This run uses the ASAP7 PDK with modified .lib files. The gates' delay, capacitance and power values were changed, so the results differ from those of the original ASAP7. The other PDK files (.lef, .gds, wire RC) are unchanged.

**src/rtl/bnn_pkg.sv**
```systemverilog
// Shared definitions for the binary-weight fully-connected layer:
// default dimensions, the activation type, accumulator sizing and saturation.
package bnn_pkg;

    localparam int INPUT_DIM_DEF  = 16;
    localparam int OUTPUT_DIM_DEF = 8;
    localparam int BIT_WIDTH_DEF  = 8;

    typedef logic signed [BIT_WIDTH_DEF-1:0] act_t;

    // Width that holds a sum of n terms of magnitude up to 2^(bw-1),
    // including the negated most-negative input.
    function automatic int acc_width(input int bw, input int n);
        return bw + $clog2(n) + 1;
    endfunction

    // Clamp a signed value to the range of a bw-bit two's complement number.
    function automatic longint saturate(input longint acc, input int bw);
        longint max_v;
        longint min_v;
        max_v = (longint'(1) <<< (bw - 1)) - longint'(1);
        min_v = -(longint'(1) <<< (bw - 1));
        if (acc > max_v)
            return max_v;
        else if (acc < min_v)
            return min_v;
        else
            return acc;
    endfunction

endpackage

```
**src/rtl/bin_neuron.sv**
```systemverilog
// One binary-weight neuron: each input is added or subtracted according to
// its weight bit, and the signed terms are reduced by a balanced adder tree.
// Purely combinational; inputs beyond INPUT_DIM in the padded tree are zero.
module bin_neuron
    import bnn_pkg::*;
#(
    parameter int INPUT_DIM = INPUT_DIM_DEF,
    parameter int BIT_WIDTH = BIT_WIDTH_DEF,
    parameter int ACC_W     = acc_width(BIT_WIDTH_DEF, INPUT_DIM_DEF)
) (
    input  logic [INPUT_DIM-1:0][BIT_WIDTH-1:0] value_in,
    input  logic [INPUT_DIM-1:0]                weight_row,
    output logic signed [ACC_W-1:0]             acc
);

    localparam int LEVELS = $clog2(INPUT_DIM);
    localparam int N_PAD  = 1 << LEVELS;

    genvar l, k;
    generate
        for (l = 0; l <= LEVELS; l++) begin : g_lvl
            localparam int W = N_PAD >> l;
            logic signed [ACC_W-1:0] sum [W];

            if (l == 0) begin : g_leaf
                for (k = 0; k < W; k++) begin : g_k
                    if (k < INPUT_DIM) begin : g_in
                        logic signed [ACC_W-1:0] x_ext;
                        // Sign-extend first so negating the most-negative input is exact.
                        assign x_ext  = ACC_W'($signed(value_in[k]));
                        assign sum[k] = weight_row[k] ? x_ext : -x_ext;
                    end else begin : g_pad
                        assign sum[k] = '0;
                    end
                end
            end else begin : g_add
                for (k = 0; k < W; k++) begin : g_k
                    assign sum[k] = g_lvl[l-1].sum[2*k] + g_lvl[l-1].sum[2*k+1];
                end
            end
        end
    endgenerate

    assign acc = g_lvl[LEVELS].sum[0];

endmodule

```
**src/rtl/proposed_model_w_bin.sv**
```systemverilog
// Fully-parallel fully-connected layer with +/-1 weights (BinaryNet style).
// Every output neuron sums its inputs combinationally, the sum is saturated
// to BIT_WIDTH and registered, giving a fixed one-cycle latency with no stall.
// Build option: define PROPOSED_MODEL_RELU_EN to clamp negative results to 0.
module proposed_model_w_bin
    import bnn_pkg::*;
#(
    parameter int INPUT_DIM  = INPUT_DIM_DEF,
    parameter int OUTPUT_DIM = OUTPUT_DIM_DEF,
    parameter int BIT_WIDTH  = BIT_WIDTH_DEF
) (
    input  logic                                  clk,
    input  logic                                  rst_n,
    input  logic                                  in_valid,
    input  logic [INPUT_DIM-1:0][BIT_WIDTH-1:0]   value_in,
    input  logic [OUTPUT_DIM-1:0][INPUT_DIM-1:0]  weight,
    output logic                                  out_valid,
    output logic [OUTPUT_DIM-1:0][BIT_WIDTH-1:0]  value_out
);

    localparam int ACC_W = acc_width(BIT_WIDTH, INPUT_DIM);

    logic signed [ACC_W-1:0]               acc_p0 [OUTPUT_DIM];
    logic [OUTPUT_DIM-1:0][BIT_WIDTH-1:0]  res_p0;
    logic                                  vld_p1;
    longint                                sat_v;

    genvar o;
    generate
        for (o = 0; o < OUTPUT_DIM; o++) begin : g_neuron
            bin_neuron #(
                .INPUT_DIM (INPUT_DIM),
                .BIT_WIDTH (BIT_WIDTH),
                .ACC_W     (ACC_W)
            ) u_neuron (
                .value_in   (value_in),
                .weight_row (weight[o]),
                .acc        (acc_p0[o])
            );
        end
    endgenerate

    // Saturate each accumulator to the activation range (and optionally rectify).
    always_comb begin
        res_p0 = '0;
        sat_v  = 0;
        for (int i = 0; i < OUTPUT_DIM; i++) begin
            sat_v = saturate(longint'(acc_p0[i]), BIT_WIDTH);
`ifdef PROPOSED_MODEL_RELU_EN
            if (sat_v < 0)
                sat_v = 0;
`endif
            res_p0[i] = sat_v[BIT_WIDTH-1:0];
        end
    end

    // ---- stage p0 -> p1: output register; results hold while idle ----
    always_ff @(posedge clk or negedge rst_n) begin
        if (!rst_n) begin
            vld_p1    <= 1'b0;
            value_out <= '0;
        end else begin
            vld_p1 <= in_valid;
            if (in_valid)
                value_out <= res_p0;
        end
    end

    assign out_valid = vld_p1;

endmodule

```
**config.mk**
```make
export PLATFORM = asap7
export DESIGN_NAME = proposed_model_w_bin
export DESIGN_NICKNAME = d
export VERILOG_FILES = /design/src/rtl/bnn_pkg.sv /design/src/rtl/bin_neuron.sv /design/src/rtl/proposed_model_w_bin.sv
export SDC_FILE = /design/constraint.sdc
export NUM_CORES = 2
export LEC_CHECK = 0
export BUFFER_PORTS_ARGS = -buffer_cell BUFx2_ASAP7_75t_R
export CORE_MARGIN = 1
export CORE_UTILIZATION = 30
export CORNER = TC
export DETAILED_ROUTE_END_ITERATION = 10
export HOLD_SLACK_MARGIN = 12.0
export SLEW_MARGIN = 10
export SYNTH_ARGS = -nofsm -noshare
export SYNTH_HDL_FRONTEND = slang
export SYNTH_SLANG_ARGS = --single-unit
export TC_NLDM_LIB_FILES = /design/modified/asap7sc7p5t_AO_RVT_TT_nldm_211120.lib /design/modified/asap7sc7p5t_INVBUF_RVT_TT_nldm_220122.lib /design/modified/asap7sc7p5t_OA_RVT_TT_nldm_211120.lib /design/modified/asap7sc7p5t_SIMPLE_RVT_TT_nldm_211120.lib /design/modified/asap7sc7p5t_SEQ_RVT_TT_nldm_220123.lib
```
**constraint.sdc**
```tcl
# times in ps, capacitances in fF
create_clock -name clk -period 2870 [get_ports clk]
set_input_delay 717.5 -clock clk [delete_from_list [all_inputs] [get_ports clk]]
set_output_delay 717.5 -clock clk [all_outputs]
set_load 5 [all_outputs]
```
**asap7_excerpts/config.mk**
```make
# From asap7/config.mk (excerpt)
# A value set with ?= is a default, which the design's own settings replace.
export DONT_USE_CELLS          = *x1p*_ASAP7* *xp*_ASAP7*
export DONT_USE_CELLS          += SDF* ICG*
export PLACE_DENSITY ?= 0.60
export MIN_ROUTING_LAYER       ?= M2
export MIN_CLK_ROUTING_LAYER   ?= M4
export MAX_ROUTING_LAYER       ?= M7
```
**asap7_excerpts/tech.lef**
```lef
# From asap7/lef/asap7_tech_1x_201209.lef (excerpt)
LAYER M2
  TYPE ROUTING ;
  DIRECTION HORIZONTAL ;
  WIDTH 0.018 ;
  PITCH 0.045 0.036 ;
END M2
LAYER M3
  TYPE ROUTING ;
  DIRECTION VERTICAL ;
  PITCH 0.036 ;
  WIDTH 0.018 ;
END M3
LAYER M4
  TYPE ROUTING ;
  DIRECTION HORIZONTAL ;
  PITCH 0.048 ;
  WIDTH 0.024 ;
END M4
LAYER M5
  TYPE ROUTING ;
  DIRECTION VERTICAL ;
  PITCH 0.048 ;
  WIDTH 0.024 ;
END M5
LAYER M6
  TYPE ROUTING ;
  DIRECTION HORIZONTAL ;
  PITCH 0.064 ;
  WIDTH 0.032 ;
END M6
LAYER M7
  TYPE ROUTING ;
  DIRECTION VERTICAL ;
  PITCH 0.064 ;
  WIDTH 0.032 ;
  TYPE ROUTING ;
  DIRECTION VERTICAL ;
END M7
# From asap7/lef/asap7sc7p5t_28_R_1x_220121a.lef (excerpt)
SITE asap7sc7p5t
  CLASS CORE ;
  SIZE 0.054 BY 0.270 ;
END asap7sc7p5t
```
**asap7_excerpts/setRC.tcl**
```tcl
# From asap7/setRC.tcl (excerpt)
# kohm/um and fF/um, for estimates until the routed wires are extracted.
set_layer_rc -layer M2 -resistance 4.62311E-02 -capacitance 1.84542E-01
set_layer_rc -layer M3 -resistance 3.63251E-02 -capacitance 1.53955E-01
set_layer_rc -layer M4 -resistance 2.03083E-02 -capacitance 1.89434E-01
set_layer_rc -layer M5 -resistance 1.93005E-02 -capacitance 1.71593E-01
set_layer_rc -layer M6 -resistance 1.18619E-02 -capacitance 1.76146E-01
set_layer_rc -layer M7 -resistance 1.25311E-02 -capacitance 1.47030E-01
set_wire_rc -signal -resistance 3.23151E-02 -capacitance 1.73323E-01
set_wire_rc -clock -resistance 5.13971E-02 -capacitance 1.44549E-01
```
**asap7_excerpts/modified/cells.lib**
```liberty
/* Modified .lib (not the original ASAP7 values) */
/* Excerpt of the modified library that the flow read. Cells: for some kinds of gate, the type with
   the most instances after synthesis. Some cells of the worst setup path after layout are included.
   Delay tables are given for some arcs of that path, cut to the rows and columns near its slews and
   loads. Where several tables fit an arc's edges, the slowest sets its delay; tables that set no
   delay on this path are left out. The other tables are samples, cut to their first index points.
   All files have the units and conditions of the first. Everything else is left out. */
/* /design/modified/asap7sc7p5t_AO_RVT_TT_nldm_211120.lib (modified) */
library (asap7sc7p5t_AO_RVT_TT_nldm_211120) {
  delay_model : table_lookup;
  capacitive_load_unit (1,ff);
  leakage_power_unit : "1pW";
  time_unit : "1ps";
  voltage_unit : "1V";
  nom_voltage : 0.7;
  lu_table_template (delay_template_7x7_x1) {
    variable_1 : input_net_transition;
    variable_2 : total_output_net_capacitance;
  }
  cell (AO21x1_ASAP7_75t_R) {
    area : 0.08748;
    leakage_power () {
      value : 189.279;
    }
    pin (Y) {
      direction : output;
      function : "(A1 * A2) + (B)";
      timing () {
        related_pin : "B";
        timing_sense : positive_unate;
        timing_type : combinational;
        when : "(!A1 * A2)";
        cell_fall (delay_template_7x7_x1) {
          index_1 ("5, 10, 20, 40, 80");
          index_2 ("0.72, 1.44, 2.88, 5.76");
          values ( \
            "30.3826, 34.8374, 42.5267, 56.6479", \
            "32.2053, 36.6605, 44.3452, 58.4746", \
            "35.9414, 40.367, 48.0644, 62.2043", \
            "42.2549, 46.8296, 54.6522, 68.8635", \
            "51.3175, 56.1044, 64.1725, 78.5988" \
          );
        }
      }
    }
    pin (A1) {
      direction : input;
      capacitance : 0.461501;
    }
    pin (A2) {
      direction : input;
      capacitance : 0.473117;
    }
    pin (B) {
      direction : input;
      capacitance : 0.473712;
    }
  }
}
/* /design/modified/asap7sc7p5t_INVBUF_RVT_TT_nldm_220122.lib (modified) */
library (asap7sc7p5t_INVBUF_RVT_TT_nldm_211120) {
  lu_table_template (delay_template_7x7_x1) {
    variable_1 : input_net_transition;
    variable_2 : total_output_net_capacitance;
  }
  cell (BUFx2_ASAP7_75t_R) {
    area : 0.0729;
    leakage_power () {
      value : 169.168;
    }
    pin (Y) {
      direction : output;
      function : "A";
    }
    pin (A) {
      direction : input;
      capacitance : 0.512908;
    }
  }
  cell (BUFx3_ASAP7_75t_R) {
    area : 0.08748;
    pin (Y) {
      direction : output;
      function : "A";
      timing () {
        related_pin : "A";
        timing_sense : positive_unate;
        timing_type : combinational;
        cell_rise (delay_template_7x7_x1) {
          index_1 ("40, 80");
          index_2 ("5.76, 11.52, 23.04");
          values ( \
            "36.8556, 45.8599, 63.3597", \
            "45.0962, 54.1075, 71.6399" \
          );
        }
      }
    }
    pin (A) {
      direction : input;
      capacitance : 0.604406;
    }
  }
  cell (INVx1_ASAP7_75t_R) {
    area : 0.04374;
    leakage_power () {
      value : 54.2283;
    }
    pin (Y) {
      direction : output;
      function : "!A";
      timing () {
        related_pin : "A";
        timing_sense : negative_unate;
        timing_type : combinational;
        cell_rise (delay_template_7x7_x1) {
          index_1 ("5, 10, 20");
          index_2 ("0.72, 1.44, 2.88");
          values ( \
            "8.21951, 11.7111, 18.5348", \
            "10.3522, 13.8229, 20.6024", \
            "13.7959, 18.1696, 25.1859" \
          );
        }
      }
    }
    pin (A) {
      direction : input;
      capacitance : 0.582732;
    }
  }
}
/* /design/modified/asap7sc7p5t_OA_RVT_TT_nldm_211120.lib (modified) */
library (asap7sc7p5t_OA_RVT_TT_nldm_211120) {
  lu_table_template (delay_template_7x7_x1) {
    variable_1 : input_net_transition;
    variable_2 : total_output_net_capacitance;
  }
  cell (OA21x2_ASAP7_75t_R) {
    area : 0.10206;
    leakage_power () {
      value : 232.947;
    }
    pin (Y) {
      direction : output;
      function : "(A1 * B) + (A2 * B)";
      timing () {
        related_pin : "B";
        timing_sense : positive_unate;
        timing_type : combinational;
        when : "(A1 * !A2)";
        cell_fall (delay_template_7x7_x1) {
          index_1 ("10, 20, 40");
          index_2 ("1.44, 2.88, 5.76");
          values ( \
            "19.8327, 22.9967, 28.4586", \
            "23.646, 26.8099, 32.2931", \
            "30.0982, 33.3825, 38.9627" \
          );
        }
      }
    }
    pin (A1) {
      direction : input;
      capacitance : 0.377185;
    }
    pin (A2) {
      direction : input;
      capacitance : 0.397726;
    }
    pin (B) {
      direction : input;
      capacitance : 0.389405;
    }
  }
}
/* /design/modified/asap7sc7p5t_SIMPLE_RVT_TT_nldm_211120.lib (modified) */
library (asap7sc7p5t_SIMPLE_RVT_TT_nldm_211120) {
  lu_table_template (delay_template_7x7_x1) {
    variable_1 : input_net_transition;
    variable_2 : total_output_net_capacitance;
  }
  power_lut_template (power_template_7x7_x1) {
    variable_1 : input_transition_time;
    variable_2 : total_output_net_capacitance;
  }
  cell (AND3x1_ASAP7_75t_R) {
    area : 0.08748;
    leakage_power () {
      value : 117.889;
    }
    pin (Y) {
      direction : output;
      function : "(A * B * C)";
      timing () {
        related_pin : "B";
        timing_sense : positive_unate;
        timing_type : combinational;
        cell_fall (delay_template_7x7_x1) {
          index_1 ("20, 40");
          index_2 ("0.72, 1.44");
          values ( \
            "20.351, 23.1117", \
            "25.6127, 28.4748" \
          );
        }
      }
    }
    pin (A) {
      direction : input;
      capacitance : 0.483599;
    }
    pin (B) {
      direction : input;
      capacitance : 0.453472;
    }
    pin (C) {
      direction : input;
      capacitance : 0.452878;
    }
  }
  cell (FAx1_ASAP7_75t_R) {
    area : 0.20412;
    leakage_power () {
      value : 286.455;
    }
    pin (CON) {
      direction : output;
      function : "(!A * !B) + (!A * !CI) + (!B * !CI)";
      timing () {
        related_pin : "CI";
        timing_sense : negative_unate;
        timing_type : combinational;
        when : "(!A * B)";
        cell_rise (delay_template_7x7_x1) {
          index_1 ("160, 320");
          index_2 ("2.88, 5.76");
          values ( \
            "96.4469, 131.584", \
            "128.108, 175.226" \
          );
        }
      }
      internal_power () {
        related_pin : "CI";
        when : "(!A * B)";
        rise_power (power_template_7x7_x1) {
          index_1 ("5, 10, 20");
          index_2 ("0.72, 1.44");
          values ( \
            "0.286496, 0.287609", \
            "0.28447, 0.285449", \
            "0.278286, 0.281256" \
          );
        }
      }
    }
    pin (SN) {
      direction : output;
      function : "(A * B * !CI) + (A * !B * CI) + (!A * B * CI) + (!A * !B * !CI)";
    }
    pin (A) {
      direction : input;
      capacitance : 1.64426;
    }
    pin (B) {
      direction : input;
      capacitance : 1.79704;
    }
    pin (CI) {
      direction : input;
      capacitance : 1.34501;
    }
  }
  cell (NAND2x1_ASAP7_75t_R) {
    area : 0.08748;
    leakage_power () {
      value : 155.1;
    }
    pin (Y) {
      direction : output;
      function : "(!A) + (!B)";
      timing () {
        related_pin : "A";
        timing_sense : negative_unate;
        timing_type : combinational;
        cell_rise (delay_template_7x7_x1) {
          index_1 ("5, 10, 20");
          index_2 ("0.72, 1.44, 2.88");
          values ( \
            "10.6884, 13.7415, 19.6965", \
            "12.4553, 15.6086, 21.5437", \
            "16.2232, 19.3171, 25.3257" \
          );
        }
      }
    }
    pin (A) {
      direction : input;
      capacitance : 0.683226;
    }
    pin (B) {
      direction : input;
      capacitance : 0.683328;
    }
  }
  cell (NOR2x1_ASAP7_75t_R) {
    area : 0.08748;
    leakage_power () {
      value : 96.0135;
    }
    pin (Y) {
      direction : output;
      function : "(!A * !B)";
      timing () {
        related_pin : "B";
        timing_sense : negative_unate;
        timing_type : combinational;
        cell_fall (delay_template_7x7_x1) {
          index_1 ("80, 160, 320");
          index_2 ("0.72, 1.44");
          values ( \
            "33.3109, 42.8348", \
            "44.5091, 57.5048", \
            "60.0034, 77.6891" \
          );
        }
      }
      internal_power () {
        related_pin : "B";
        rise_power (power_template_7x7_x1) {
          index_1 ("5, 10");
          index_2 ("0.72, 1.44, 2.88");
          values ( \
            "0.321594, 0.327897, 0.332426", \
            "0.311398, 0.321096, 0.323787" \
          );
        }
      }
    }
    pin (A) {
      direction : input;
      capacitance : 0.921251;
    }
    pin (B) {
      direction : input;
      capacitance : 0.935806;
    }
  }
  cell (OR2x2_ASAP7_75t_R) {
    area : 0.08748;
    leakage_power () {
      value : 229.785;
    }
    pin (Y) {
      direction : output;
      function : "(A) + (B)";
    }
    pin (A) {
      direction : input;
      capacitance : 0.400306;
    }
    pin (B) {
      direction : input;
      capacitance : 0.411404;
    }
  }
  cell (OR5x1_ASAP7_75t_R) {
    area : 0.11664;
    pin (Y) {
      direction : output;
      function : "(A) + (B) + (C) + (D) + (E)";
      timing () {
        related_pin : "B";
        timing_sense : positive_unate;
        timing_type : combinational;
        cell_fall (delay_template_7x7_x1) {
          index_1 ("10, 20, 40, 80");
          index_2 ("2.88, 5.76, 11.52");
          values ( \
            "88.1933, 107.919, 142.029", \
            "91.7364, 111.443, 145.528", \
            "98.9069, 118.605, 152.726", \
            "112.515, 132.578, 166.853" \
          );
        }
      }
    }
    pin (A) {
      direction : input;
      capacitance : 0.408162;
    }
    pin (B) {
      direction : input;
      capacitance : 0.371037;
    }
    pin (C) {
      direction : input;
      capacitance : 0.369725;
    }
    pin (D) {
      direction : input;
      capacitance : 0.370222;
    }
    pin (E) {
      direction : input;
      capacitance : 0.399696;
    }
  }
  cell (TIEHIx1_ASAP7_75t_R) {
    area : 0.04374;
    leakage_power () {
      value : 1.3854;
    }
    pin (H) {
      direction : output;
      function : "1";
    }
  }
  cell (XNOR2x2_ASAP7_75t_R) {
    area : 0.16038;
    leakage_power () {
      value : 338.248;
    }
    pin (Y) {
      direction : output;
      function : "(A * B) + (!A * !B)";
      timing () {
        related_pin : "A";
        timing_sense : positive_unate;
        timing_type : combinational;
        when : "B";
        cell_rise (delay_template_7x7_x1) {
          index_1 ("5, 10");
          index_2 ("1.44, 2.88, 5.76");
          values ( \
            "30.1645, 35.2553, 43.9976", \
            "31.755, 36.845, 45.5891" \
          );
        }
      }
      internal_power () {
        related_pin : "B";
        when : "!A";
        rise_power (power_template_7x7_x1) {
          index_1 ("5, 10");
          index_2 ("1.44, 2.88, 5.76");
          values ( \
            "0.940207, 0.955256, 0.970044", \
            "0.932605, 0.94703, 0.961277" \
          );
        }
      }
    }
    pin (A) {
      direction : input;
      capacitance : 0.87539;
    }
    pin (B) {
      direction : input;
      capacitance : 0.846313;
    }
  }
}
/* /design/modified/asap7sc7p5t_SEQ_RVT_TT_nldm_220123.lib (modified) */
library (asap7sc7p5t_SEQ_RVT_TT_nldm_220123) {
  lu_table_template (delay_template_7x7) {
    variable_1 : input_net_transition;
    variable_2 : total_output_net_capacitance;
  }
  cell (DFFASRHQNx1_ASAP7_75t_R) {
    area : 0.37908;
    leakage_power () {
      value : 507.857;
    }
    pin (QN) {
      direction : output;
      function : "IQN";
      timing () {
        related_pin : "CLK";
        timing_sense : non_unate;
        timing_type : rising_edge;
        cell_rise (delay_template_7x7) {
          index_1 ("5, 10, 20");
          index_2 ("0.72, 1.44");
          values ( \
            "49.2346, 54.2137", \
            "50.8903, 55.8678", \
            "54.1115, 59.1056" \
          );
        }
      }
    }
    pin (CLK) {
      direction : input;
      capacitance : 0.472157;
    }
    pin (D) {
      direction : input;
      capacitance : 0.572913;
    }
    pin (RESETN) {
      direction : input;
      capacitance : 0.754586;
    }
    pin (SETN) {
      direction : input;
      capacitance : 1.10104;
    }
    ff (IQN,IQNN) {
      clear : "!SETN";
      clocked_on : "CLK";
      next_state : "!D";
      preset : "!RESETN";
    }
  }
}
```
# results with the modified .lib
Word level (Yosys, flattened, before mapping)

Index checks and enable logic that the tools add are counted.
W data, S select, Z words.

Add/subtract/negate cells: 136
$lt $le $gt $ge: 16
Muxes and demuxes: 144

Operators by type and width:

| operator              | count |
|---|---|
| $mux W13              | 128 |
| $add A13 B13 Y13      | 120 |
| $neg A8 Y13           | 16 |
| $mux W8               | 16 |
| $gt A13 B8 Y1 const B | 8 |
| $lt A13 B8 Y1 const B | 8 |

Register bits: 65
Input bits: 259
Output and inout bits: 65
Logic and storage cells: 305

Depth between registers and ports, before layout

Depth after elaboration: 9
Gate-level depth with buffers: 32
Depth with buffers taken out: 29

By module

Synthesis repeated with hierarchy kept, for this count alone.

Cell total of the unflattened synthesis: 6,165
Area total of the unflattened synthesis: 723.197 um^2

By module, submodules not included:

| module                                 | instances | cells each | area an instance (um^2) | seq. area each (um^2) |
|---|---|---|---|---|
| bin_neuron at g_neuron[2].u_neuron ... | 5         | 718        | 82.610                  | 0.000 |
| bin_neuron at g_neuron[0].u_neuron ... | 3         | 723        | 83.237                  | 0.000 |
| proposed_model_w_bin                   | 1         | 406        | 60.434                  | 24.640 |

Worst setup path after synthesis

OpenSTA, ideal clock, no wires.

Kind: input -> register
Start point: input value_in[98] (netlist name)
End point: register value_out[10] (netlist name)
Setup time: 7.7 ps
Arrival: 2,136.9 ps
Required time: 2,862.3 ps
Slack: 725.5 ps
Cell stages on the path: 26
Buffers on the path: 5
Cells stage by stage: BUFx2 -> OR3x1 -> BUFx2 -> NOR2x1 -> AND3x1 -> BUFx2 -> AO21x1 -> BUFx2 -> NOR2x1 -> AO21x1 -> FAx1 -> FAx1 -> FAx1 -> INVx1 -> FAx1 -> FAx1 -> FAx1 -> OR2x2 -> OA21x2 -> NOR2x1 -> AO21x1 -> OR4x1 -> OR5x1 -> AND3x1 -> AO221x1 -> BUFx3

Longest elaborated chain between the ends: 9
Elaborated cells on any way between the ends: 10
Those cells by class: add/sub (5); order compare (2); mux (3)

RTL lines:

| element                            | line                       | text |
|---|---|---|
| start: declaration                 | proposed_model_w_bin.sv:15 | `input logic [INPUT_DIM-1:0][BIT_WIDTH-1:0] value_in,` |
| $neg A8 Y13                        | bin_neuron.sv:31           | `assign sum[k] = weight_row[k] ? x_ext : -x_ext;` |
| $mux W13 (*)                       | bin_neuron.sv:31           |  |
| $add A13 B13 Y13 (*) (4 in series) | bin_neuron.sv:38           | `assign sum[k] = g_lvl[l-1].sum[2*k] + g_lvl[l-1].sum[2*k+1];` |
| $lt A13 B8 Y1                      | bnn_pkg.sv:25              | `else if (acc < min_v)` |
| $mux W8                            | bnn_pkg.sv:25              |  |
| $mux W8 (*)                        | bnn_pkg.sv:23              | `if (acc > max_v)` |
| end signal: assignment             | proposed_model_w_bin.sv:65 | `value_out <= res_p0;` |
| end: declaration                   | proposed_model_w_bin.sv:18 | `output logic [OUTPUT_DIM-1:0][BIT_WIDTH-1:0] value_out` |

Every way passes the cells marked *; elsewhere a longest branch is shown, timed or not.
A chain may end at the register's enable or synchronous reset.

Worst setup path in the final report

Start point: input value_in[88] (netlist name)
End point: register value_out[38] (netlist name)

Same word-level chain as after synthesis.

Use of the excerpt's cells after synthesis

Cells by type:

| library cell                  | count | total area (um^2) |
|---|---|---|
| INVx1                         | 1,121 | 49.033 |
| FAx1                          | 945   | 192.893 |
| XNOR2x2                       | 715   | 114.672 |
| NOR2x1                        | 591   | 51.701 |
| BUFx2                         | 554   | 40.387 |
| AO21x1                        | 437   | 38.229 |
| NAND2x1                       | 313   | 27.381 |
| OA21x2                        | 290   | 29.597 |
| OR2x2                         | 152   | 13.297 |
| AND3x1                        | 115   | 10.060 |
| DFFASRHQNx1                   | 65    | 24.640 |
| OR5x1                         | 18    | 2.100 |
| BUFx3                         | 14    | 1.225 |
| TIEHIx1                       | 1     | 0.044 |
| types not in the excerpt (33) | 730   | 94.260 |
| total                         | 6,061 | 689.517 |

Worst setup path after layout, arc by arc

Extracted parasitics: loads include the wires, and delays are computed at the effective capacitance, not at the whole load.

Kind: input -> register
Arrival at the input port: 717.5 ps

Arcs:

| library cell   | pins      | transitions  | wire delay to the input (ps) | input transition (ps) | fanout | output load (fF) | arc delay (ps) | output arrival (ps) |
|---|---|---|---|---|---|---|---|---|
| BUFx2          | A to Y    | fall to fall | 0.0                          | 0.1                   | 12     | 10.26            | 35.4           | 752.9 |
| OR3x1          | C to Y    | fall to fall | 3.6                          | 49.6                  | 9      | 6.37             | 96.1           | 852.6 |
| NOR2x1         | B to Y    | fall to rise | 0.9                          | 85.4                  | 1      | 0.67             | 32.7           | 886.2 |
| BUFx3          | A to Y    | rise to rise | 0.1                          | 41.1                  | 17     | 16.19            | 51.9           | 938.2 |
| AND3x1         | C to Y    | rise to rise | 3.8                          | 63.3                  | 10     | 12.55            | 81.3           | 1,023.2 |
| AO21x1         | A2 to Y   | rise to rise | 5.0                          | 127.1                 | 8      | 9.76             | 104.2          | 1,132.4 |
| NOR2x1         | B to Y    | rise to fall | 2.5                          | 138.1                 | 2      | 1.05             | 46.9           | 1,181.8 |
| AO21x1         | B to Y    | fall to fall | 0.1                          | 52.1                  | 1      | 1.91             | 52.1           | 1,234.0 |
| FAx1           | A to SN   | fall to fall | 0.2                          | 27.8                  | 7      | 6.59             | 180.7          | 1,414.9 |
| FAx1           | CI to CON | fall to rise | 0.9                          | 187.5                 | 5      | 3.67             | 111.9          | 1,527.6 |
| FAx1           | CON to SN | rise to fall | 0.0                          | 143.6                 | 1      | 1.69             | 48.9           | 1,576.5 |
| FAx1           | A to SN   | fall to fall | 0.1                          | 98.2                  | 1      | 2.12             | 104.6          | 1,681.3 |
| [2 not listed] | -         | -            | -                            | -                     | -      | -                | -              | - |
| FAx1           | B to CON  | fall to rise | 0.1                          | 72.9                  | 1      | 2.09             | 63.6           | 1,868.9 |
| FAx1           | CON to SN | rise to fall | 0.0                          | 78.8                  | 1      | 1.90             | 40.7           | 1,909.6 |
| FAx1           | B to CON  | fall to rise | 0.1                          | 74.7                  | 4      | 3.93             | 82.9           | 1,992.6 |
| FAx1           | CON to SN | rise to fall | 0.0                          | 113.9                 | 3      | 3.04             | 57.7           | 2,050.3 |
| OR2x2          | B to Y    | fall to fall | 0.6                          | 112.8                 | 2      | 0.88             | 74.5           | 2,125.4 |
| OA21x2         | B to Y    | fall to fall | 0.0                          | 21.2                  | 4      | 2.63             | 26.5           | 2,151.8 |
| AND3x1         | B to Y    | fall to fall | 0.4                          | 20.6                  | 1      | 0.73             | 20.5           | 2,172.8 |
| AO21x1         | B to Y    | fall to fall | 0.1                          | 8.9                   | 1      | 0.59             | 30.9           | 2,203.8 |
| OR4x1          | C to Y    | fall to fall | 0.0                          | 14.5                  | 2      | 1.08             | 66.3           | 2,270.2 |
| OR5x1          | B to Y    | fall to fall | 0.1                          | 27.7                  | 3      | 3.10             | 95.7           | 2,366.0 |
| AND3x1         | C to Y    | fall to fall | 0.6                          | 56.2                  | 5      | 2.67             | 37.1           | 2,403.7 |
| AO221x1        | A2 to Y   | fall to fall | 0.5                          | 23.5                  | 1      | 0.73             | 49.2           | 2,453.4 |

Arrival: 2,453.4 ps
Required time: 2,916.0 ps
Slack: 462.6 ps

# results with the modified .lib
==> reports/metrics.yaml <==
timing:
  max_freq_mhz: 415
  min_period_ps: 2407
  drv_slew: 0
  max_slew_margin: 0.233
  finalHoldViolations: 0
  timing.hold.ws_ps: 66.7
  finalClockSkew_ps: 0
  fin_tns_setup_ps: 0
  finalSetupViolations: 0
  worst_slew_pin_slew_ps: 245
  rsz0062_at_grt: "no"
  finalCritPeriodShare: 0.839
layout:
  diodes: 0
  syn_to_final_growth_pct: 0.178
  fillers: 10600
  register_area_um2: 24.6
  final_util: 0.302
  multiInputGateArea_um2: 572
  drive_above_1_share: 0.326
  mostFrequentLayoutCell: "INVx1"
  most-common-layout-cells: "INVx1, FAx1, XNOR2x2, NOR2x1, AO21x1"
  nets: 7103
  layoutNonFillerInstCount: 6347
placed_design:
  routabilityCongestion: 0.746
  port_buffers: 323
  dp_hpwl_mm: 23.1
  placed_cells: 6329
die:
  rows: 177
  start_util: 0.301
  dieArea_mm2: 0.00249
  core_mm2: 0.00229
  num_io_pins: 324
  fp.dieH_um: 49.9
  die_w_um: 49.9
route:
  ant_nets: 0
  drt_first_pass_iters: 5
  wl_per_cell_um: 4.10
  drc_errors: 0
  wl_mm: 26.0
  vias: 53300
  drt_iter0_drc: 1455
  viasPerCell: 8.39
global_routing:
  grtUsageTotal: 0.122
  grt_pass1_vias: 45500
  grt_remaining_overflow: 0
  grt_max_degree: 78
  grt_pass1_wl_mm: 34.8
synthesis:
  syn_area_per_cell_um2: 0.114
  syn-cell-area_um2: 690
  synth_top_area_share: 0.280
  seq_area_frac_synth: 0.0357
  synthDistinctLibCells: 47
  synth_top_area_cell: "FAx1"
  ys_top_cells_by_area: "FAx1, XNOR2x2, NOR2x1"
  ys_ff_latch: 65
  syn_inst: 6061
  ys_warn_count: 1
clock_tree:
  root_buffer: "BUFx16f"
  cts.sinks: 65
  numCtsBuffers: 9
  clk_path_buf_depth: 2
  clock_latency_ps: 55
  htree_levels: 3
  cts_resized: 0
  cts_tree: "built"
  clk_pin_slew_ps: 13
  holdBufCountCts: 0
  cts_setup_buffers: 0
hold_path:
  hold_path_startpoint: "value_out[15]"
  hold_end: "value_out[15]"
  hp-class: "flip-flop to flip-flop"
  whs_path_depth: 1
critical_path:
  crit_path_frequent_cell: "FAx1"
  worstReg2RegStart: "value_out[35]"
  timing.rr.end: "value_out[35]"
  cp.required_ps: 2916
  startpoint_type: "primary input"
  criticalPathCategory: "primary input to flip-flop"
  r2r_slack_ps: 2701
  cp_slowest_cell: "FAx1"
  critPathMaxStageDelay_ps: 181
  crit_fanout: 17
  cp_cell_sequence: "BUFx2 -> OR3x1 -> NOR2x1 -> BUFx3 -> AND3x1 -> AO21x1 -> NOR2x1 -> AO21x1 -> FAx1 -> FAx1 -> FAx1 -> INVx1 -> FAx1 -> FAx1 -> FAx1 -> OR2x2 -> OA21x2 -> AND3x1 -> AO21x1 -> OR4x1 -> OR5x1 -> AND3x1 -> AO221x1"
  rr_worst_depth: 2
  arrival_ps: 2453
  worstSetupEndpointType: "flip-flop"
outcome:
  status: "finished clean"
flow_run:
  maxCapViolCount: 0
## routing by layer
layer	up-vias	wire length, um	track usage
M5	34	1660	0.0459
M6	12	19	0.0000491
M1	15900	-	-
M4	610	4390	0.0571
M7	-	37	0.00117
M2	31300	8130	0.266
M3	5451	11800	0.231
## cells by family (layout without fill, tap and decap cells)
kind of cell	count (synthesis)	in the layout	synth area share
XOR/XNOR	821	821	0.191
AO/OA/AOI/OAI	1038	1038	0.161
other	1	65	0.0000634
AND/OR/NAND/NOR	1405	1405	0.183
adder cells (fa/ha/maj)	1026	1026	0.295
buffers and inverters	1705	1484	0.134
flip-flops	65	65	0.0357
## registers in the layout, summed over array words and instances (netlist names)
register and count:
value_out 64, out_valid 1
## critical path: cells and delay by family
kind            cells  cell delay (ps)
simple gates        9              551
compound gates      5              263
buf+inv             3              125
fa+ha+maj           6              776
## Yosys cell counts, drive strengths merged
library cell     n
OA22            16
OAI22            6
XOR2           106
AOI221           5
AOI211           7
AND5             7
BUF            578
MAJ             81
XNOR2          715
AO22            18
FA             945
DFFASRHQN       65
AND4             7
TIEHI            1
INV           1127
OR2            153
AO221           28
OA222            6
AND3           115
NOR3            17
AO31            12
OAI21          121
AOI22            4
OA21           290
NOR2           591
OA221            5
OA211           46
NAND3            6
AO211           11
AO32             2
AND2           112
OR5             18
OA31             5
AO21           439
AOI21           17
OR3             40
OR4             26
NAND2          313
## worst max-delay path by stage
stage,slack (ps),cells past startpoint,endpoint,from
after CTS,492,23,value_out[38],value_in[88]
after detailed placement,436,23,value_out[34],value_in[88]
after global placement,452,23,value_out[34],value_in[88]
final,463,23,value_out[38],value_in[88]
after floorplan,725,26,value_out[10],value_in[98]
after global routing,430,23,value_out[38],value_in[81]
## cell type report
class | count | area share
repair buffers | 341 | 0.0364
flip-flops and latches | 65 | 0.0357
tie cells | 65 | 0.00412
clock buffers | 10 | 0.00428
inverters | 1127 | 0.0718
multi-input cells | 4290 | 0.828
well taps | 443 | 0.0187
clock inverters | 6 | 0.000760
## through the flow
stage | area, um^2 | setup WS, ps
global placement | 687 | 452
global route | 691 | 430
floorplan | 692 | 725
finish | 691 | 463
CTS | 691 | 492
detailed placement | 687 | 436
Power is not shown: default switching activity piles up to over one toggle a cycle in this logic, so the estimate is an artifact.
